## src/rtl/mmc1_mapper.sv

```systemverilog
// MMC1-compatible bank controller: serial register load port, PRG/CHR BRAM
// address translation and CIRAM A10 mirroring control.
module mmc1_mapper #(
    parameter int PRG_AW = 18,
    parameter int CHR_AW = 17
) (
    input  logic              clk_sys,
    input  logic              rst,
    input  logic              prg_nce_in,
    input  logic [14:0]       prg_a_in,
    input  logic              prg_r_nw_in,
    input  logic [7:0]        prg_d_in,
    input  logic [13:0]       chr_a_in,
    output logic [PRG_AW-1:0] prg_rom_a,
    output logic [CHR_AW-1:0] chr_rom_a,
    output logic              ciram_nce_out,
    output logic              ciram_a10_out
);

    typedef enum logic [1:0] {
        SEL_CTRL = 2'd0,
        SEL_CHR0 = 2'd1,
        SEL_CHR1 = 2'd2,
        SEL_PRG  = 2'd3
    } reg_sel_e;

    logic [4:0]  shift;
    logic [4:0]  ctrl;
    logic [4:0]  chr0;
    logic [4:0]  chr1;
    logic [4:0]  prg;
    logic        wr;
    logic        wr_q;
    logic        accept;
    logic [4:0]  shift_next;
    reg_sel_e    sel;
    logic [3:0]  prg_bank;
    logic [17:0] prg_full;
    logic [4:0]  chr_bank;
    logic [16:0] chr_full;
    logic        unused_bits;

    assign wr         = ~prg_nce_in & ~prg_r_nw_in;
    assign accept     = wr & ~wr_q;
    assign shift_next = {prg_d_in[0], shift[4:1]};
    assign sel        = reg_sel_e'(prg_a_in[14:13]);

    // The marker bit reaching shift[0] means this write supplies the fifth bit.
    always_ff @(posedge clk_sys) begin
        if (!rst) begin
            shift <= 5'b10000;
            ctrl  <= 5'b01100;
            chr0  <= '0;
            chr1  <= '0;
            prg   <= '0;
            wr_q  <= 1'b0;
        end else begin
            wr_q <= wr;
            if (accept) begin
                if (prg_d_in[7]) begin
                    shift     <= 5'b10000;
                    ctrl[3:2] <= 2'b11;
                end else if (!shift[0]) begin
                    shift <= shift_next;
                end else begin
                    shift <= 5'b10000;
                    case (sel)
                        SEL_CTRL: ctrl <= shift_next;
                        SEL_CHR0: chr0 <= shift_next;
                        SEL_CHR1: chr1 <= shift_next;
                        SEL_PRG:  prg  <= shift_next;
                        default:  ;
                    endcase
                end
            end
        end
    end

    always_comb begin
        prg_bank = prg[3:0];
        case (ctrl[3:2])
            2'd0, 2'd1: prg_bank = {prg[3:1], prg_a_in[14]};
            2'd2:       prg_bank = prg_a_in[14] ? prg[3:0] : '0;
            default:    prg_bank = prg_a_in[14] ? '1 : prg[3:0];
        endcase
        prg_full = {prg_bank, prg_a_in[13:0]};
    end

    // 8K mode folds A12 into the bank LSB so both modes share one 4 KB layout.
    always_comb begin
        if (ctrl[4]) begin
            chr_bank = chr_a_in[12] ? chr1 : chr0;
        end else begin
            chr_bank = {chr0[4:1], chr_a_in[12]};
        end
        chr_full = {chr_bank, chr_a_in[11:0]};
    end

    always_comb begin
        ciram_a10_out = 1'b0;
        case (ctrl[1:0])
            2'd0:    ciram_a10_out = 1'b0;
            2'd1:    ciram_a10_out = 1'b1;
            2'd2:    ciram_a10_out = chr_a_in[10];
            default: ciram_a10_out = chr_a_in[11];
        endcase
    end

    assign prg_rom_a     = prg_full[PRG_AW-1:0];
    assign chr_rom_a     = chr_full[CHR_AW-1:0];
    assign ciram_nce_out = ~chr_a_in[13];
    assign unused_bits   = ^{prg[4], prg_d_in[6:1]};

endmodule

```

## config.mk

```make
export PLATFORM = ihp-sg13g2
export DESIGN_NAME = mmc1_mapper
export DESIGN_NICKNAME = d
export VERILOG_FILES = /design/src/rtl/mmc1_mapper.sv
export SDC_FILE = /design/constraint.sdc
export NUM_CORES = 1
export LEC_CHECK = 0
export BUFFER_PORTS_ARGS = -buffer_cell sg13g2_buf_1
export CAP_MARGIN = 5
export CORE_ASPECT_RATIO = 0.7
export CORE_MARGIN = 20
export CORE_UTILIZATION = 35
export CTS_CLUSTER_SIZE = 6
export DETAILED_ROUTE_END_ITERATION = 16
export PLACE_DENSITY = 0.7
export SLEW_MARGIN = 15
export SYNTH_ARGS = -nofsm -noshare
export SYNTH_HDL_FRONTEND = slang
export SYNTH_SLANG_ARGS = --single-unit
```

## constraint.sdc

```tcl
create_clock -name clk_sys -period 2.1 [get_ports clk_sys]
set_input_delay 0 -clock clk_sys [delete_from_list [all_inputs] [get_ports clk_sys]]
set_output_delay 0 -clock clk_sys [all_outputs]
set_load 0.03 [all_outputs]
```

======== Yosys cells after proc, flatten, opt, wreduce, memory -nomap -nowiden ========
Index checks and enable logic that the tools add are counted.
cells by class
  eq/ne operators ......................... 7
  mux-type cells .......................... 11
  bitwise operators ....................... 7
  reductions and logical operators ........ 11
operators with widths
  kind                count
  $mux 5              4
  $mux 4              4
  $reduce_and 4->1    4
  $eq 2x2->1 const B  4
  $pmux 4 s2          1
  $eq 2x1->1 const B  3
  $logic_not 2->1     3
  $not 1->1           5
  $reduce_bool 2->1   2
  $pmux 1 s3          1
  $reduce_and 3->1    1
  $and 1x1->1         2
  $mux 2              1
  $reduce_or 2->1     1
word-level totals
  bits in registers ....................... 25
  output and inout port bits .............. 37
  word-level logic and storage cells ...... 43

======== Longest topological paths before layout ========
  word-level depth ........................ 4
  gate-level depth with buffers ........... 6
  depth with buffers taken out ............ 4

======== Worst setup path before layout ========
OpenSTA, ideal clock, no wires.
  path type ............................... register -> register
  start ................................... register wr_q
  end ..................................... register chr1[0]
  setup time .............................. 0.117 ns
  data arrival time ....................... 0.819 ns
  slack ................................... 1.164 ns
  stages on the path, launching flop included .. 6
  buffers on the path ..................... 1
  path through ............................ dfrbpq_1 > nor4_2 > nand4_1 > buf_4 > mux2_1 > and2_1
between the ends
  longest elaborated chain between the ends .. 3
RTL lines
  element                            RTL line  text
  start, declared                    33        logic wr_q;
  start signal, assigned             58        wr_q <= wr;
  $not 1->1                          44        assign accept = wr & ~wr_q;
  $and 1x1->1                        44
  $reduce_and 4->1 (no source line)  -
  end signal, assigned               70        SEL_CHR1: chr1 <= shift_next;
  end, declared                      30        logic [4:0] chr1;
Every way passes these cells.
A chain may end at the register's enable or synchronous reset.

======== Worst setup path after layout ========
Ends and elaborated chain as after synthesis.

==> flow_summary.json <==
{
  "timing.slew.headroom": 0.834,
  "cts.htree.levels": 2,
  "cts-resized-gates": 0,
  "die_w_um": 141,
  "synth_top_area_share": 0.491,
  "taps": 0,
  "area_delta_synth_final_pct": 9.61,
  "worst_slew_pin_slew_ps": 416,
  "io_buffers": 25,
  "grt_pass1_wl_mm": 6.76,
  "start_util": 0.387,
  "critical_path_arrival_ps": 1360,
  "hpwl_mm": 3.33,
  "synth_warnings": 1,
  "antennaDiodeCount": 0,
  "viasPerCell": 5.32,
  "power_density_nw_per_um2": 322,
  "max_freq_mhz": 778,
  "finalWeightedCongestion": 0.517,
  "grt_pass1_vias": 1129,
  "coreArea_um2": 6450,
  "clk_latency_ps": 190,
  "setup_tns_ps": 0,
  "syn_inst": 163,
  "grt_use_total": 0.0385,
  "routed_wl_mm": 4.07,
  "cts.sinks": 25,
  "synth_area_um2": 2490,
  "ys_types": 22,
  "synth_area_per_cell_um2": 15.3,
  "synth-seq-cells": 25,
  "period_share": 0.612,
  "hold_class": "in -> out",
  "ant_nets": 0,
  "netlist.top_cell.by_area": "dfrbpq_1",
  "max-vdd-ir-drop_uv": 4300,
  "final_max_slew_viol_count": 0,
  "critPathCaptureType": "flop",
  "finalHoldViolations": 0,
  "skew_ps": 2.99,
  "cts_tree": "done",
  "cts-root-buf": "buf_4",
  "vias": 1026,
  "die_area_um2": 15600,
  "grt_overflow": 0,
  "antenna_found_initial": 0,
  "cp-start-kind": "flop",
  "drt_iter0_drc": 37,
  "rsz0062_at_grt": "false",
  "synth_area_leaders": "dfrbpq_1 49%, buf_1 9.3%, mux2_1 6.6%",
  "layout-drive-gt1-share": 0.0311,
  "grt_max_degree": 9,
  "drv_fanout": 0,
  "cp_max_fo": 6,
  "drc": 0,
  "post-route-min-period_ps": 1290,
  "rows": 17,
  "dr.pass1.iters": 4,
  "critical_path_class": "reg -> reg",
  "finalPower_uw": 879,
  "ios": 78,
  "yosysSeqAreaShare": 0.491,
  "postCtsHoldBufs": 0,
  "cap_violations": 0,
  "status": "completed",
  "clk_pin_slew_ps": 50,
  "post-cts-setup-buffer-count": 0,
  "cts_made_buffers": 5,
  "finalSetupViolations": 0,
  "p_leak_uw": 0.239,
  "clk_path_buf_depth": 2,
  "wl_per_cell_um": 21.1,
  "die_h_um": 111,
  "crit_required_ps": 2180,
  "nNetsFinal": 233
}
==> per-stage QoR <==
stage / instance area (µm²) / utilization / cells / hold WS [ps] / worst slack, ps
4_1_cts: 2730 / 0.424 / 193 / 0.120 / 823
5_1_grt: 2730 / 0.424 / 193 / 0.193 / 724
2_1_floorplan: 2670 / - / 187 / 75.5 / 1160
6_report: 2730 / 0.424 / 193 / 0.0246 / 814
3_5_place_dp: 2640 / 0.410 / 185 / 0.120 / 843
3_3_place_gp: 2640 / 0.410 / 185 / 0.120 / 858
==> state kept, by name, indices dropped and copies added (netlist names) <==
register / cells
chr0: 5
chr1: 5
ctrl: 5
shift: 5
prg: 4
wr_q: 1
==> layout make-up <==
type                       count  area, µm²
fill                         412       3710
sequential                    25       1220
multi-input combinational    100        989
timing repair buffer          32        232
tie                           25        181
clock buffer                   5       72.6
clock inverter                 3       16.3
inverter                       3       16.3
==> worst paths after layout <==
kind	from	to	slack [ps]	cells past startpoint
max	wr_q	chr1[0]	810	4
min	chr_a_in[2]	chr_rom_a[2]	0.02	0
max reg2reg	wr_q	chr1[0]	810	4
min reg2reg	chr0[4]	chr0[4]	300	2
==> worst max-delay path, cell delays in order, from the launching register on <==
cell	delay, ps
dfrbpq_1	190
nor4_2	230
nand4_1	440
mux2_1	220
and2_1	90
==> report_power, final <==
part	internal, µW	total, µW	switching (µW)
registers	636	638	1.60
clock network	92.3	194	101
logic	13.5	46.9	33.4
total	742	879	136
==> layer usage <==
layer,routed length (µm),track usage,vias to the layer above,part of all wire
Metal1,-,-,584,-
Metal5,0,0,-,0
Metal3,2060,0.0694,4,0.51
Metal4,20,0,0,0.0049
Metal2,1990,0.0863,438,0.49
==> logic make-up after synthesis <==
logic type	share of synthesized area
AO/OA/AOI/OAI	0.115
other	0.00291
AND/OR/NAND/NOR	0.216
multiplexers	0.0655
flip-flops	0.491
buffers and inverters	0.109
==> cell usage in the layout, fill, tap and decap left out <==
cell / Yosys / final
nand4_1: 4 / 4
and3_1: 3 / 3
nor4_2: 1 / 1
nand2b_1: 4 / 4
nor2b_1: 6 / 6
buf_4: 1 / 5
inv_1: 3 / 6
nand3_1: 13 / 13
a21o_1: 1 / 1
tiehi: 1 / 25
nor3_1: 1 / 1
dfrbpq_1: 25 / 25
buf_1: 32 / 32
o21ai_1: 13 / 13
a21oi_1: 16 / 16
and2_1: 6 / 6
nand2_1: 7 / 7
nor2_1: 14 / 14
a22oi_1: 1 / 1
mux2_1: 9 / 9
nor4_1: 1 / 1
==> cell usage after synthesis <==
cell type / count
buf_1: 32
dfrbpq_1: 25
a21oi_1: 16
nor2_1: 14
nand3_1: 13
o21ai_1: 13
mux2_1: 9
nand2_1: 7
and2_1: 6
nor2b_1: 6
nand2b_1: 4
nand4_1: 4
and3_1: 3
inv_1: 3
a21o_1: 1
a22oi_1: 1
buf_2: 1
buf_4: 1
nor3_1: 1
nor4_1: 1
nor4_2: 1
tiehi: 1
Power figures use the tool's default switching activity.
